**src/rtl/mc_pkg.sv**
```systemverilog
// Shared encodings for the multicycle MIPS control path: state codes, opcodes,
// ALU/PC mux selects and the packed control vector.
package mc_pkg;

  typedef enum logic [3:0] {
    ST_FETCH     = 4'd0,
    ST_DECODE    = 4'd1,
    ST_MEM_ADDR  = 4'd2,
    ST_MEM_READ  = 4'd3,
    ST_MEM_WB    = 4'd4,
    ST_MEM_WRITE = 4'd5,
    ST_R_EXEC    = 4'd6,
    ST_R_WB      = 4'd7,
    ST_BRANCH    = 4'd8,
    ST_JUMP      = 4'd9,
    ST_I_EXEC    = 4'd10,
    ST_I_WB      = 4'd11
  } state_t;

  localparam logic [5:0] OPC_RTYPE = 6'h00;
  localparam logic [5:0] OPC_LW    = 6'h23;
  localparam logic [5:0] OPC_SW    = 6'h2B;
  localparam logic [5:0] OPC_BEQ   = 6'h04;
  localparam logic [5:0] OPC_J     = 6'h02;
  localparam logic [5:0] OPC_ADDI  = 6'h08;

  localparam logic [1:0] ALUOP_ADD  = 2'b00;
  localparam logic [1:0] ALUOP_SUB  = 2'b01;
  localparam logic [1:0] ALUOP_FUNC = 2'b10;

  localparam logic [1:0] SRCB_B      = 2'b00;
  localparam logic [1:0] SRCB_FOUR   = 2'b01;
  localparam logic [1:0] SRCB_IMM    = 2'b10;
  localparam logic [1:0] SRCB_IMM_SH = 2'b11;

  localparam logic [1:0] PCSRC_ALU    = 2'b00;
  localparam logic [1:0] PCSRC_ALUOUT = 2'b01;
  localparam logic [1:0] PCSRC_JUMP   = 2'b10;

  typedef struct packed {
    logic       ir_write;
    logic       pc_write;
    logic       pc_write_cond;
    logic       i_or_d;
    logic       mem_read;
    logic       mem_write;
    logic       mem_to_reg;
    logic       reg_dst;
    logic       reg_write;
    logic       alu_src_a;
    logic [1:0] alu_src_b;
    logic [1:0] alu_op;
    logic [1:0] pc_source;
  } ctrl_t;

  localparam ctrl_t CTRL_IDLE = ctrl_t'(16'h0000);

  // Final state of each instruction class; MEM_WRITE only retires once memory accepts.
  function automatic logic is_retire(input state_t s, input logic mem_ready);
    case (s)
      ST_MEM_WB, ST_R_WB, ST_BRANCH, ST_JUMP, ST_I_WB: is_retire = 1'b1;
      ST_MEM_WRITE:                                    is_retire = mem_ready;
      default:                                         is_retire = 1'b0;
    endcase
  endfunction

endpackage

```
**src/rtl/mc_ctrl_decode.sv**
```systemverilog
// Moore decode of the control-unit state into the datapath control vector.
// Only FETCH looks at mem_ready, to hold IR/PC writes until the read lands.
module mc_ctrl_decode
  import mc_pkg::*;
(
  input  state_t state,
  input  logic   mem_ready,
  output ctrl_t  ctrl
);

  // Per-state control vector; anything not set stays 0.
  always_comb begin
    ctrl = CTRL_IDLE;
    case (state)
      ST_FETCH: begin
        ctrl.mem_read  = 1'b1;
        ctrl.alu_src_b = SRCB_FOUR;
        ctrl.alu_op    = ALUOP_ADD;
        ctrl.pc_source = PCSRC_ALU;
        if (mem_ready) begin
          ctrl.ir_write = 1'b1;
          ctrl.pc_write = 1'b1;
        end else begin
          ctrl.ir_write = 1'b0;
          ctrl.pc_write = 1'b0;
        end
      end
      ST_DECODE: begin
        ctrl.alu_src_b = SRCB_IMM_SH;
        ctrl.alu_op    = ALUOP_ADD;
      end
      ST_MEM_ADDR, ST_I_EXEC: begin
        ctrl.alu_src_a = 1'b1;
        ctrl.alu_src_b = SRCB_IMM;
        ctrl.alu_op    = ALUOP_ADD;
      end
      ST_MEM_READ: begin
        ctrl.mem_read = 1'b1;
        ctrl.i_or_d   = 1'b1;
      end
      ST_MEM_WB: begin
        ctrl.reg_write  = 1'b1;
        ctrl.mem_to_reg = 1'b1;
      end
      ST_MEM_WRITE: begin
        ctrl.mem_write = 1'b1;
        ctrl.i_or_d    = 1'b1;
      end
      ST_R_EXEC: begin
        ctrl.alu_src_a = 1'b1;
        ctrl.alu_src_b = SRCB_B;
        ctrl.alu_op    = ALUOP_FUNC;
      end
      ST_R_WB: begin
        ctrl.reg_write = 1'b1;
        ctrl.reg_dst   = 1'b1;
      end
      ST_BRANCH: begin
        ctrl.alu_src_a     = 1'b1;
        ctrl.alu_src_b     = SRCB_B;
        ctrl.alu_op        = ALUOP_SUB;
        ctrl.pc_write_cond = 1'b1;
        ctrl.pc_source     = PCSRC_ALUOUT;
      end
      ST_JUMP: begin
        ctrl.pc_write  = 1'b1;
        ctrl.pc_source = PCSRC_JUMP;
      end
      ST_I_WB: begin
        ctrl.reg_write = 1'b1;
      end
      default: ctrl = CTRL_IDLE;
    endcase
  end

endmodule

```
**src/rtl/mc_control_fsm.sv**
```systemverilog
// Multicycle MIPS main control FSM: sequences fetch/decode/execute, flags
// illegal opcodes and counts retired instructions.
module mc_control_fsm
  import mc_pkg::*;
#(
  parameter int         CNT_W    = 32,
  parameter logic [5:0] OP_RTYPE = OPC_RTYPE,
  parameter logic [5:0] OP_LW    = OPC_LW,
  parameter logic [5:0] OP_SW    = OPC_SW,
  parameter logic [5:0] OP_BEQ   = OPC_BEQ,
  parameter logic [5:0] OP_J     = OPC_J,
  parameter logic [5:0] OP_ADDI  = OPC_ADDI
) (
  input  logic             clk,
  input  logic             rst,
  input  logic [5:0]       opcode,
  input  logic             mem_ready,
  output logic             IRwrite,
  output logic             PCwrite,
  output logic             PCwriteCond,
  output logic             IorD,
  output logic             MemRead,
  output logic             MemWrite,
  output logic             MemtoReg,
  output logic             RegDst,
  output logic             RegWrite,
  output logic             ALUSrcA,
  output logic [1:0]       ALUSrcB,
  output logic [1:0]       ALUOp,
  output logic [1:0]       PCSource,
  output logic [3:0]       state_o,
  output logic             illegal_op,
  output logic [CNT_W-1:0] instr_count
);

  state_t           state_r;
  state_t           next_state_s;
  logic             illegal_s;
  logic             illegal_r;
  logic             retire_s;
  logic [CNT_W-1:0] count_r;
  ctrl_t            ctrl_s;
  ctrl_t            out_s;

  // State, illegal-opcode flag and retire counter; reset aborts any instruction in flight.
  always_ff @(posedge clk or posedge rst) begin
    if (rst) begin
      state_r   <= ST_FETCH;
      illegal_r <= 1'b0;
      count_r   <= '0;
    end else begin
      state_r   <= next_state_s;
      illegal_r <= illegal_s;
      if (retire_s) begin
        count_r <= count_r + CNT_W'(1);
      end else begin
        count_r <= count_r;
      end
    end
  end

  // Next-state selection; codes 12-15 fall through to FETCH.
  always_comb begin
    next_state_s = ST_FETCH;
    illegal_s    = 1'b0;
    case (state_r)
      ST_FETCH:     next_state_s = mem_ready ? ST_DECODE : ST_FETCH;
      ST_DECODE: begin
        if (opcode == OP_LW || opcode == OP_SW) begin
          next_state_s = ST_MEM_ADDR;
        end else if (opcode == OP_RTYPE) begin
          next_state_s = ST_R_EXEC;
        end else if (opcode == OP_BEQ) begin
          next_state_s = ST_BRANCH;
        end else if (opcode == OP_J) begin
          next_state_s = ST_JUMP;
        end else if (opcode == OP_ADDI) begin
          next_state_s = ST_I_EXEC;
        end else begin
          next_state_s = ST_FETCH;
          illegal_s    = 1'b1;
        end
      end
      ST_MEM_ADDR: begin
        if (opcode == OP_LW) begin
          next_state_s = ST_MEM_READ;
        end else if (opcode == OP_SW) begin
          next_state_s = ST_MEM_WRITE;
        end else begin
          next_state_s = ST_FETCH;
        end
      end
      ST_MEM_READ:  next_state_s = mem_ready ? ST_MEM_WB : ST_MEM_READ;
      ST_MEM_WRITE: next_state_s = mem_ready ? ST_FETCH : ST_MEM_WRITE;
      ST_R_EXEC:    next_state_s = ST_R_WB;
      ST_I_EXEC:    next_state_s = ST_I_WB;
      default:      next_state_s = ST_FETCH;
    endcase
    retire_s = (next_state_s == ST_FETCH) && is_retire(state_r, mem_ready);
  end

  mc_ctrl_decode u_decode (
    .state     (state_r),
    .mem_ready (mem_ready),
    .ctrl      (ctrl_s)
  );

  // Control outputs are forced low for as long as rst is held.
  always_comb begin
    if (rst) begin
      out_s = CTRL_IDLE;
    end else begin
      out_s = ctrl_s;
    end
  end

  assign IRwrite     = out_s.ir_write;
  assign PCwrite     = out_s.pc_write;
  assign PCwriteCond = out_s.pc_write_cond;
  assign IorD        = out_s.i_or_d;
  assign MemRead     = out_s.mem_read;
  assign MemWrite    = out_s.mem_write;
  assign MemtoReg    = out_s.mem_to_reg;
  assign RegDst      = out_s.reg_dst;
  assign RegWrite    = out_s.reg_write;
  assign ALUSrcA     = out_s.alu_src_a;
  assign ALUSrcB     = out_s.alu_src_b;
  assign ALUOp       = out_s.alu_op;
  assign PCSource    = out_s.pc_source;
  assign state_o     = state_r;
  assign illegal_op  = illegal_r;
  assign instr_count = count_r;

endmodule

```
**config.mk**
```make
export PLATFORM = ihp-sg13g2
export DESIGN_NAME = mc_control_fsm
export DESIGN_NICKNAME = d
export VERILOG_FILES = /design/src/rtl/mc_pkg.sv /design/src/rtl/mc_ctrl_decode.sv /design/src/rtl/mc_control_fsm.sv
export SDC_FILE = /design/constraint.sdc
export NUM_CORES = 1
export LEC_CHECK = 0
export BUFFER_PORTS_ARGS = -buffer_cell sg13g2_buf_2
export CAP_MARGIN = 15
export CORE_MARGIN = 20
export CORE_UTILIZATION = 58
export CTS_CLUSTER_DIAMETER = 50
export DETAILED_ROUTE_END_ITERATION = 7
export PLACE_DENSITY = 0.95
export SLEW_MARGIN = 0
export SYNTH_ARGS = -nofsm -noshare
export SYNTH_HDL_FRONTEND = slang
export SYNTH_HIERARCHICAL = 1
export SYNTH_SLANG_ARGS = --single-unit
```
**constraint.sdc**
```tcl
create_clock -name clk -period 3.6 [get_ports clk]
set_input_delay 0.18 -clock clk [delete_from_list [all_inputs] [get_ports clk]]
set_output_delay 0.18 -clock clk [all_outputs]
set_load 0.05 [all_outputs]
```
After elaboration in Yosys (flattened, before gate mapping). Cells that the tools add are included.

Add/sub/neg operators: 1. Equality and inequality tests: 16. Mux-type cells: 32. Reductions and logical operators: 11.

Operators with widths (count): 32-bit by 1-bit adder with 32-bit output (second input constant) (1); 4-bit one-hot mux with 7 select lines (1); 4-bit 2-to-1 mux (5); 4-bit one-hot mux with 5 select lines (1); 4-bit by 3-bit equality test with 1-bit output (second input constant) (4); 4-bit equality test (second input constant) (4); 1-bit 2-to-1 mux (16); 16-bit 2-to-1 mux (1); 6-bit equality test (second input constant) (2); 3-bit 2-to-1 mux (4); 4-bit by 2-bit equality test with 1-bit output (second input constant) (2); 4-bit zero test (2); 6-bit by 2-bit equality test with 1-bit output (second input constant) (1); 6-bit by 3-bit equality test with 1-bit output (second input constant) (1); 6-bit by 4-bit equality test with 1-bit output (second input constant) (1); 6-bit zero test (1); 2-bit OR reduction (3); 5-bit OR reduction (1); 4-bit by 1-bit equality test with 1-bit output (second input constant) (1); 1-bit one-hot mux with 2 select lines (2); 2-bit one-hot mux with 2 select lines (1); 4-bit OR reduction (1); 3-bit OR reduction (1); 2-bit 2-to-1 mux (1); other kinds (2) (2).

Bits in registers: 37. Input bits: 9. Logic and storage cells: 63.

Logic depth before layout (Yosys ltp). Gate-level depths: netlist of run 1.

Word-level depth: 9. Mapped depth: 7. Depth with buffers taken out: 5.

By module. Netlist of run 1, hierarchy kept.

Modules (own cells, without submodules): mc_control_fsm (times used 1, cells an instance 202, area each 3527.1 µm², sequential area each 1812.6 µm²); mc_ctrl_decode (times used 1, cells an instance 35, area each 368.3 µm², sequential area each 0.0 µm²).

Least setup slack after synthesis of run 1. OpenSTA, ideal clock, no wires.

Path type: reg-to-reg. From: register state_r[3], in the netlist state_o[3]. To: register count_r[31], in the netlist instr_count[31]. Data arrival time: 1346 ps. Path slack: 2125 ps. Cell stages (with the launch flop): 7. Path buffers: 1. Cells stage by stage: dfrbpq_1 inv_1 a221oi_1 nand4_1 buf_4 nor4_1 xor2_1.

Longest elaborated chain between the ends: 4. Elaborated cells between the ends (all ways): 17. Those cells by class: 11 x eq/ne; 2 x mux; 4 x reduce/logical.

Ends and longest elaborated chain: start: declaration (RTL line mc_control_fsm.sv:36) `state_t state_r;`; start signal: assignment (RTL line mc_control_fsm.sv:52) `state_r <= next_state_s;`; 4-bit equality test (tied with other cells) (RTL line mc_control_fsm.sv:66) `case (state_r)`; 4-bit one-hot mux with 7 select lines or 5-bit OR reduction (tied branches) (RTL line mc_control_fsm.sv:66, mc_pkg.sv:60); 4-bit zero test or 1-bit one-hot mux with 2 select lines (tied branches) (RTL line mc_control_fsm.sv:99, mc_pkg.sv:60); 1-bit logical AND (*) (RTL line mc_control_fsm.sv:99) `retire_s = (next_state_s == ST_FETCH) && is_retire(state_r, mem_ready);`; end signal: assignment (RTL line mc_control_fsm.sv:55) `count_r <= count_r + CNT_W'(1);`; end signal: assignment (RTL line mc_control_fsm.sv:57) `count_r <= count_r;`; end: declaration (RTL line mc_control_fsm.sv:41) `logic [CNT_W-1:0] count_r;`.

Mark *: on every way between the ends. The rest lies on a longest branch, timed or not. A chain may end at the register's enable or synchronous reset.

Worst setup path after layout of run 1.
From: register state_r[2], in the netlist state_o[2]. To: register count_r[31], in the netlist instr_count[31].

Same word-level chain as after synthesis.

==> results_dict.tcl, run 1 <==
set metrics [dict create \
    status "complete, no violations" \
    clk_latency_ns 0.22 \
    avgRoutedWirePerCell_um 23.6 \
    clkTransAtPathRegs_ns 0.04 \
    crit_path_end_kind "flop" \
    synthTopCellsByArea "dfrbpq_1 (47%), xnor2_1 (10%), nor2b_1 (4.9%)" \
    syn-cell-area_sq_um 3900 \
    pwr-share-comb 0.162 \
    place_congestion 0.502 \
    synthFlopType "dfrbpq_1" \
    power.density_nw_per_um2 208 \
    hold_class "in2reg" \
    power.share.switching 0.225 \
    rsz0062_at_grt "no" \
    final_cells 314 \
    cp_cell_sequence "buf_1 > inv_1 > a221oi_1 > nand4_1 > nor4_1 > xor2_1" \
    crit_end "instr_count[31]$_DFFE_PP0P_" \
    cp_max_fo 7 \
    period_share 0.507 \
    final-hold-violation-count 0 \
    yosys_warnings 4 \
    power.share.clock 0.195 \
    finClkSkew_ns 0.00550 \
    synth_nets 246 \
    seqPwrFrac 0.643 \
    grt_max_degree 9 \
    num_vias 1868 \
    h-tree-depth 3 \
    portBuffers 61 \
    hold_path_depth 3 \
    cts-root-buf "buf_4" \
    gr-total-overflow 0 \
    diodes 0 \
    grt_pass1_wl_um 11700 \
    slew_violations 0 \
    io_pins 62 \
    worst_slew_pin_slew_ns 0.451 \
    synth_top_area_frac 0.465 \
    stdcell_area_sq_um 4540 \
    cts_hold_buf 0 \
    drc 0 \
    yosys.area.top_type "dfrbpq_1" \
    syn-instance-count 237 \
    first_global_vias 1849 \
    r2r_slack_ns 1.77 \
    finalSetupViolCount 0 \
    drv_fanout 0 \
    max_cap_violations 0 \
    antenna_left 0 \
    antenna_found_initial 0 \
    intPower_uw 732 \
    cp.required_ns 3.69 \
    drive_gt1_frac 0.236 \
    rows 20 \
    track_usage 0.0717 \
    synth.distinct_cells 30 \
    cts-resized-gates 0 \
    p_leak_uw 0.131 \
    dp_cells 302 \
    drt_wl_total_um 7410 \
    dp_hpwl_um 5950 \
    ir_drop_uv 1720 \
    cts_tree "built" \
    slowest_stage "nand4_1" \
    p_sw_uw 212 \
    synth-seq-area-share 0.465 \
    reg2reg_from "state_o[2]$_DFF_PP0_" \
    fmax_ghz 0.548 \
    drt_pass1_iterations 4 \
    post_dp_cell_area_sq_um 4390 \
    power_uw 945 \
    slowest_delay_ns 0.47 \
    fin_crit_ns 1.83 \
    critPathLaunch "state_o[2]$_DFF_PP0_" \
    area_growth_pct 16.5 \
    coreArea_sq_um 6170 \
    worstRegToRegCells 6 \
    cts_sinks 37 \
    r2r_end "instr_count[31]$_DFFE_PP0P_" \
    post-route-util 0.736 \
    start_util 0.631 \
    synth_common_cells "dfrbpq_1 (37), xnor2_1 (28), nor2b_1 (21)" \
    die_h_um 122 \
    tapCellCount 0 \
    ys_ff_latch 37 \
    viasPerCell 5.95 \
    cts_buffer_depth 2 \
    crit_arrival_ns 1.92 \
    die_w_um 122 \
    postCtsSetupBuffers 0 \
    numCtsBuffers 9 \
    fin_tns_setup_ns 0 \
    yosysMostFrequentCell "dfrbpq_1" \
    slew_headroom 0.820 \
    crit_type "reg2reg" \
    syn_area_per_cell_sq_um 16.4 \
    die_area_sq_um 14900 \
    drt_first_iter_violations 93 \
    fin_nets 322 \
    startpoint_type "flop" \
]
-- metal layers --
layer   vias to the layer above  wire [um]  global-route usage
Metal1                      987          -                   -
Metal2                      835       4360               0.195
Metal3                       46       2830               0.101
Metal4                        0        211             0.00195
Metal5                        -          0                   0
-- cell type report --
type	count	area [sq um]
inverter	11	65.3
multi-input combinational	176	1840
sequential	37	1810
clock inverter	3	16.3
timing repair buffer	78	677
clock buffer	9	131
fill	270	1630
-- kinds of logic (layout without fill, tap and decap cells) --
| logic type | after synthesis | after routing | share of synthesized area |
|---|---|---|---|
| flops | 37 | 37 | 0.465 |
| simple gates | 122 | 122 | 0.294 |
| buf+inv | 24 | 101 | 0.0629 |
| xor+xnor | 34 | 34 | 0.127 |
| compound gates | 19 | 19 | 0.0466 |
| mux | 1 | 1 | 0.00466 |
-- worst max-delay path, delay by kind of cell (launching register included) --
kind	cells	cell delay, ns
xor gates and xnor gates	1	0.15
DFF	1	0.24
and+or+nand+nor	2	0.78
buffers and inverters	2	0.27
AOI/OAI and AO/OA	1	0.26
-- registers in the layout, summed over array words and instances (netlist names) --
register and flops:
state_o 4, instr_count 32, illegal_op 1
-- cell usage in the layout, fill, tap and decap left out, types with 9 or more instances in the layout --
| cell | count |
|---|---|
| nand4_1 | 14 |
| nor2_1 | 14 |
| nor3_1 | 9 |
| nor2b_1 | 21 |
| a21oi_1 | 9 |
| nand2_1 | 17 |
| buf_4 | 9 |
| inv_1 | 13 |
| nand3_1 | 14 |
| buf_2 | 61 |
| dfrbpq_1 | 37 |
| buf_1 | 17 |
| xnor2_1 | 28 |
-- metrics by stage --
step	worst slack, ns	hold WS, ns
4_1_cts	1.84	0.186
6_report	1.77	0.199
3_5_place_dp	1.86	0.267
2_1_floorplan	2.12	0.308
5_1_grt	1.66	0.206
3_3_place_gp	2.02	0.268
-- worst min path at each step --
stage,startpoint,end,slack [ns]
2_1_floorplan,opcode[3],state_o[2]$_DFF_PP0_,0.31
3_3_place_gp,instr_count[31]$_DFFE_PP0P_,instr_count[31]$_DFFE_PP0P_,0.27
3_5_place_dp,instr_count[31]$_DFFE_PP0P_,instr_count[31]$_DFFE_PP0P_,0.27
4_1_cts,opcode[3],state_o[2]$_DFF_PP0_,0.19
5_1_grt,opcode[3],state_o[2]$_DFF_PP0_,0.21
6_report,opcode[3],state_o[2]$_DFF_PP0_,0.20
-- power groups by stage --
stage | Sequential [uW] | Combinational, uW | Clock (uW)
5_1_grt | 610 | 164 | 201
2_1_floorplan | 655 | 72.2 | 0
3_3_place_gp | 613 | 152 | 0
4_1_cts | 608 | 154 | 187
6_report | 608 | 153 | 184
3_5_place_dp | 614 | 154 | 0
No activity file was read; power rests on OpenSTA's default activity.
==> inputs of run 2 (changes only) <==
--- a/config.mk
+++ b/config.mk
@@ -8,10 +8,10 @@
 export BUFFER_PORTS_ARGS = -buffer_cell sg13g2_buf_2
 export CAP_MARGIN = 15
 export CORE_MARGIN = 20
-export CORE_UTILIZATION = 58
+export CORE_UTILIZATION = 49
 export CTS_CLUSTER_DIAMETER = 50
 export DETAILED_ROUTE_END_ITERATION = 7
-export PLACE_DENSITY = 0.95
+export PLACE_DENSITY = 0.86
 export SLEW_MARGIN = 0
 export SYNTH_ARGS = -nofsm -noshare
 export SYNTH_HDL_FRONTEND = slang
==> constraint.sdc (replaced) <==
create_clock -name clk -period 1.6 [get_ports clk]
set_input_delay 0.08 -clock clk [delete_from_list [all_inputs] [get_ports clk]]
set_output_delay 0.08 -clock clk [all_outputs]
set_load 0.05 [all_outputs]
==> run 2 against run 1 <==
Net effect: sequential power increased by 130%; non-clock buffer count increased by 2; total power rose by 130%; sequential cell count did not move; core utilization shrank 12 points; die area increased by 12%; global-route usage is 1.1 points lower; hold slack lost 0.092 ns; clock skew is 0.00064 ns higher; register-to-register slack got worse by 1.6 ns; cell count up 0.64%; combinational power up 130%; critical path type unchanged; critical endpoint is now instr_count[20]$_DFFE_PP0P_.
==> results_dict.tcl, run 2 (synthesis gave the netlist of run 1 again) <==
set metrics [dict create \
    largest_reg_flops 32 \
    worst_slew_pin_slew_ns 0.285 \
    first_global_vias 1803 \
    fmax_ghz 0.688 \
    max_cap_violations 0 \
    power.density_nw_per_um2 468 \
    route.metal4.wl_um 54 \
    place_congestion 0.514 \
    status "complete, no violations" \
    finClkSkew_ns 0.00615 \
    coreArea_sq_um 7380 \
    crit_arrival_ns 1.56 \
    fill_cells 399 \
    drive_gt1_frac 0.241 \
    portBuffers 61 \
    ir_drop_uv 3100 \
    drv_fanout 0 \
    io_pins 62 \
    cts-root-buf "buf_4" \
    p_leak_uw 0.200 \
    final-hold-violation-count 0 \
    hold_path_depth 3 \
    viasPerCell 5.71 \
    critPathLaunch "instr_count[5]$_DFFE_PP0P_" \
    min-delay-start "opcode[3]" \
    r2r_end "instr_count[20]$_DFFE_PP0P_" \
    finalSetupViolCount 0 \
    slew_violations 0 \
    cp_max_fo 8 \
    die_h_um 129 \
    cts_tree "built" \
    avgRoutedWirePerCell_um 22.9 \
    setup_ws_ns 0.147 \
    clk_latency_ns 0.22 \
    gr-total-overflow 0 \
    startpoint_type "flop" \
    h-tree-depth 3 \
    drt_wl_total_um 7220 \
    drt_first_iter_violations 92 \
    rsz0062_at_grt "no" \
    cts-resized-gates 0 \
    clkTransAtPathRegs_ns 0.04 \
    period_share 0.908 \
    start_util 0.528 \
    power_uw 2130 \
    antenna_found_initial 0 \
    die_area_sq_um 16700 \
    fin_crit_ns 1.45 \
    dp_hpwl_um 5780 \
    grt_max_degree 9 \
    num_vias 1805 \
    wl_metal2_um 4320 \
    antenna_left 0 \
    area_growth_pct 17.1 \
    post-place-ws_ns 0.101 \
    cts_buffer_depth 2 \
    grt_pass1_wl_um 11400 \
    crit_type "reg2reg" \
    rows 22 \
    slew_headroom 0.886 \
    diodes 0 \
    post-route-util 0.618 \
    crit_path_end_kind "flop" \
    tapCellCount 0 \
    reg2reg_from "instr_count[5]$_DFFE_PP0P_" \
    fin_nets 324 \
    die_w_um 129 \
    final_cell_mix "buf_2 (62), dfrbpq_1 (37), xnor2_1 (28)" \
    r2r_slack_ns 0.15 \
    cts_hold_buf 0 \
    cp.required_ns 1.70 \
    layout_commonest_cell "buf_2" \
    hold_class "in2reg" \
    track_usage 0.0610 \
    worstRegToRegCells 6 \
    whs_endpoint "state_o[2]$_DFF_PP0_" \
    numCtsBuffers 9 \
    fin_tns_setup_ns 0 \
    cts_sinks 37 \
    wl_metal3_um 2850 \
    drt_pass1_iterations 4 \
    drc 0 \
]
-- run 2: stage by stage --
stage / instances / hold WS (ns) / cell area, sq um
after floorplan: 237 / 0.208 / 3900
after global placement: 303 / 0.275 / 4400
after detailed placement: 303 / 0.276 / 4400
after CTS: 315 / 0.0962 / 4550
after global routing: 316 / 0.113 / 4560
final: 316 / 0.107 / 4560
-- run 2: cell type report --
cell class	count	area [sq um]	area share
timing repair buffer	80	700	0.153
clock inverter	3	16.3	0.00358
clock buffer	9	131	0.0286
sequential	37	1810	0.397
multi-input combinational	176	1840	0.403
inverter	11	65.3	0.0143
-- run 2: worst max-delay path, cell delays in order (launching register included) --
cell and delay [ns]:
dfrbpq_1 0.24, and4_1 0.21, and3_1 0.21, and4_1 0.23, buf_1 0.17, nand4_1 0.17, xnor2_1 0.11
-- run 2: worst max path at each step --
stage	to	slack [ns]	cells past startpoint
after floorplan	instr_count[31]$_DFFE_PP0P_	0.12	6
after global placement	instr_count[29]$_DFFE_PP0P_	0.14	6
after detailed placement	instr_count[29]$_DFFE_PP0P_	0.10	6
after CTS	instr_count[29]$_DFFE_PP0P_	0.06	6
after global routing	PCSource[0]	0.004	6
final	instr_count[20]$_DFFE_PP0P_	0.15	6
-- run 2: power breakdown --
| part | total (uW) | switching (uW) | internal (uW) |
|---|---|---|---|
| registers | 1370 | 46.5 | 1320 |
| logic | 348 | 232 | 116 |
| clock network | 419 | 208 | 211 |
| total | 2130 | 486 | 1650 |
-- run 2: repair_timing --
action / CTS / global route
hold endpoints to repair: 0 / 0
setup buffers: 0 / 1
endpoints found under the setup margin: 0 / 5
-- run 2: per-layer routing --
layer | part of all wire | global-route usage | up-vias
Metal5 | 0 | 0 | -
Metal4 | 0.0075 | 0 | 0
Metal3 | 0.39 | 0.0880 | 15
Metal2 | 0.60 | 0.165 | 796
Metal1 | - | - | 994
==> inputs of run 3 (changes only) <==
--- a/config.mk
+++ b/config.mk
@@ -8,12 +8,11 @@
 export BUFFER_PORTS_ARGS = -buffer_cell sg13g2_buf_2
 export CAP_MARGIN = 15
 export CORE_MARGIN = 20
-export CORE_UTILIZATION = 49
+export CORE_UTILIZATION = 48
 export CTS_CLUSTER_DIAMETER = 50
 export DETAILED_ROUTE_END_ITERATION = 7
 export PLACE_DENSITY = 0.86
 export SLEW_MARGIN = 0
 export SYNTH_ARGS = -nofsm -noshare
 export SYNTH_HDL_FRONTEND = slang
-export SYNTH_HIERARCHICAL = 1
 export SYNTH_SLANG_ARGS = --single-unit
==> run 3 against run 2 <==
Net effect: first-iteration DRC count is 11% higher; clock skew is 0.0013 ns lower; register-to-register slack better by 0.03 ns; core utilization is 1.4 points lower; critical path type is now reg2out.
==> results_dict.tcl, run 3 <==
set metrics [dict create \
    status "complete, no violations" \
    numCtsBuffers 9 \
    synth_common_cells "dfrbpq_1 (37), xnor2_1 (25), nor2_1 (19)" \
    dp_hpwl_um 5660 \
    clkTransAtPathRegs_ns 0.04 \
    synthTopCellsByArea "dfrbpq_1 (50%), xnor2_1 (9.9%), xor2_1 (4.0%)" \
    ir_drop_uv 10400 \
    antenna_left 0 \
    synth_nets 222 \
    period_share 0.896 \
    cp_max_fo 7 \
    drv_fanout 0 \
    syn-instance-count 213 \
    grt_pass1_wl_um 10900 \
    die_area_sq_um 16200 \
    fin_crit_ns 1.43 \
    cts-root-buf "buf_4" \
    slew_violations 0 \
    track_usage 0.0606 \
    fmax_ghz 0.697 \
    avgRoutedWirePerCell_um 23.8 \
    crit_type "reg2out" \
    startpoint_type "flop" \
    largest_reg_flops 32 \
    first_global_vias 1691 \
    slew_headroom 0.884 \
    cts_hold_buf 0 \
    coreArea_sq_um 7220 \
    p_leak_uw 0.203 \
    clk_latency_ns 0.22 \
    cts_sinks 37 \
    place_congestion 0.504 \
    yosysMostFrequentCell "dfrbpq_1" \
    yosys.area.top_type "dfrbpq_1" \
    diodes 0 \
    ys_ff_latch 37 \
    synth-seq-area-share 0.496 \
    final_cell_mix "buf_2 (61), dfrbpq_1 (37), xnor2_1 (25)" \
    grt_max_degree 9 \
    post-route-util 0.604 \
    cts_tree "built" \
    final-hold-violation-count 0 \
    die_w_um 127 \
    fin_nets 299 \
    start_util 0.506 \
    final_cells 291 \
    power.density_nw_per_um2 457 \
    antenna_found_initial 0 \
    viasPerCell 5.74 \
    fin_tns_setup_ns 0 \
    tapCellCount 0 \
    worst_slew_pin_slew_ns 0.290 \
    cp.required_ns 1.52 \
    drive_gt1_frac 0.258 \
    portBuffers 61 \
    h-tree-depth 3 \
    syn_area_per_cell_sq_um 17.2 \
    dp_cells 279 \
    power_uw 1990 \
    drt_pass1_iterations 4 \
    hold_class "in2reg" \
    cts_buffer_depth 2 \
    layout_commonest_cell "buf_2" \
    multi_input_area_sq_um 1710 \
    crit_arrival_ns 1.35 \
    crit_path_end_kind "primary output" \
    finClkSkew_ns 0.00483 \
    max_cap_violations 0 \
    die_h_um 127 \
    drc 0 \
    drt_first_iter_violations 102 \
    io_pins 62 \
    rows 22 \
    postCtsSetupBuffers 0 \
    synth.distinct_cells 30 \
    gr-total-overflow 0 \
    num_vias 1669 \
    rsz0062_at_grt "no" \
    area_growth_pct 19.4 \
    fill_cells 376 \
    drt_wl_total_um 6910 \
    seq_area_sq_um 1810 \
    cts-resized-gates 0 \
    syn-cell-area_sq_um 3650 \
    finalSetupViolCount 0 \
    yosys_warnings 1 \
    synth_top_area_frac 0.496 \
    synthFlopType "dfrbpq_1" \
]
[run 3: stage by stage]
stage	area, sq um	hold WS (ns)	worst slack [ns]
2_1_floorplan	3650	0.199	0.0704
3_3_place_gp	4220	0.271	0.257
3_5_place_dp	4220	0.275	0.183
4_1_cts	4360	0.0716	0.150
5_1_grt	4360	0.0877	0.00779
6_report	4360	0.0850	0.166
[run 3: final cells by class]
type / count / share of cell area
clock inverter: 3 / 0.00374
multi-input combinational: 159 / 0.391
inverter: 8 / 0.00998
sequential: 37 / 0.415
timing repair buffer: 75 / 0.150
clock buffer: 9 / 0.0299
[run 3: worst paths after layout]
check | slack, ns | startpoint | endpoint | cells past startpoint
min in group asynchronous | 0.22 | rst | instr_count[16]$_DFFE_PP0P_ | 2
worst max register to register | 0.18 | state_o[3]$_DFF_PP0_ | instr_count[22]$_DFFE_PP0P_ | 6
worst min-delay path | 0.09 | opcode[2] | illegal_op$_DFF_PP0_ | 3
max in group asynchronous | 0.84 | rst | instr_count[8]$_DFFE_PP0P_ | 4
worst max-delay path | 0.17 | state_o[3]$_DFF_PP0_ | PCwrite | 7
worst min register to register | 0.28 | instr_count[31]$_DFFE_PP0P_ | instr_count[31]$_DFFE_PP0P_ | 1
[run 3: worst max-delay path, stage by stage, from the launching register on]
cell and delay [ns]:
dfrbpq_1 0.23, buf_1 0.12, or2_1 0.17, buf_1 0.14, nor2_1 0.11, and3_1 0.15
or2_1 0.07, buf_2 0.14
[run 3: kinds of logic (layout without fill, tap and decap cells)]
group,Yosys count,count (layout),synth area share
AND/OR/NAND/NOR,107,107,0.283
flip-flops,37,37,0.496
XOR/XNOR,35,35,0.139
AO/OA/AOI/OAI,17,17,0.0452
buffers and inverters,17,95,0.0372
[run 3: report_power, final]
part / switching [uW] / total (uW) / internal (uW)
registers: 43.5 / 1340 / 1300
logic: 167 / 240 / 73.6
clock network: 200 / 412 / 211
[run 3: per-layer routing]
layer	GRT usage	routed length, um	part of all wire	up-vias
Metal1	-	-	-	922
Metal3	0.0898	2820	0.41	40
Metal4	0	163	0.024	2
Metal2	0.162	3890	0.56	705
Metal5	0	33	0.0048	-
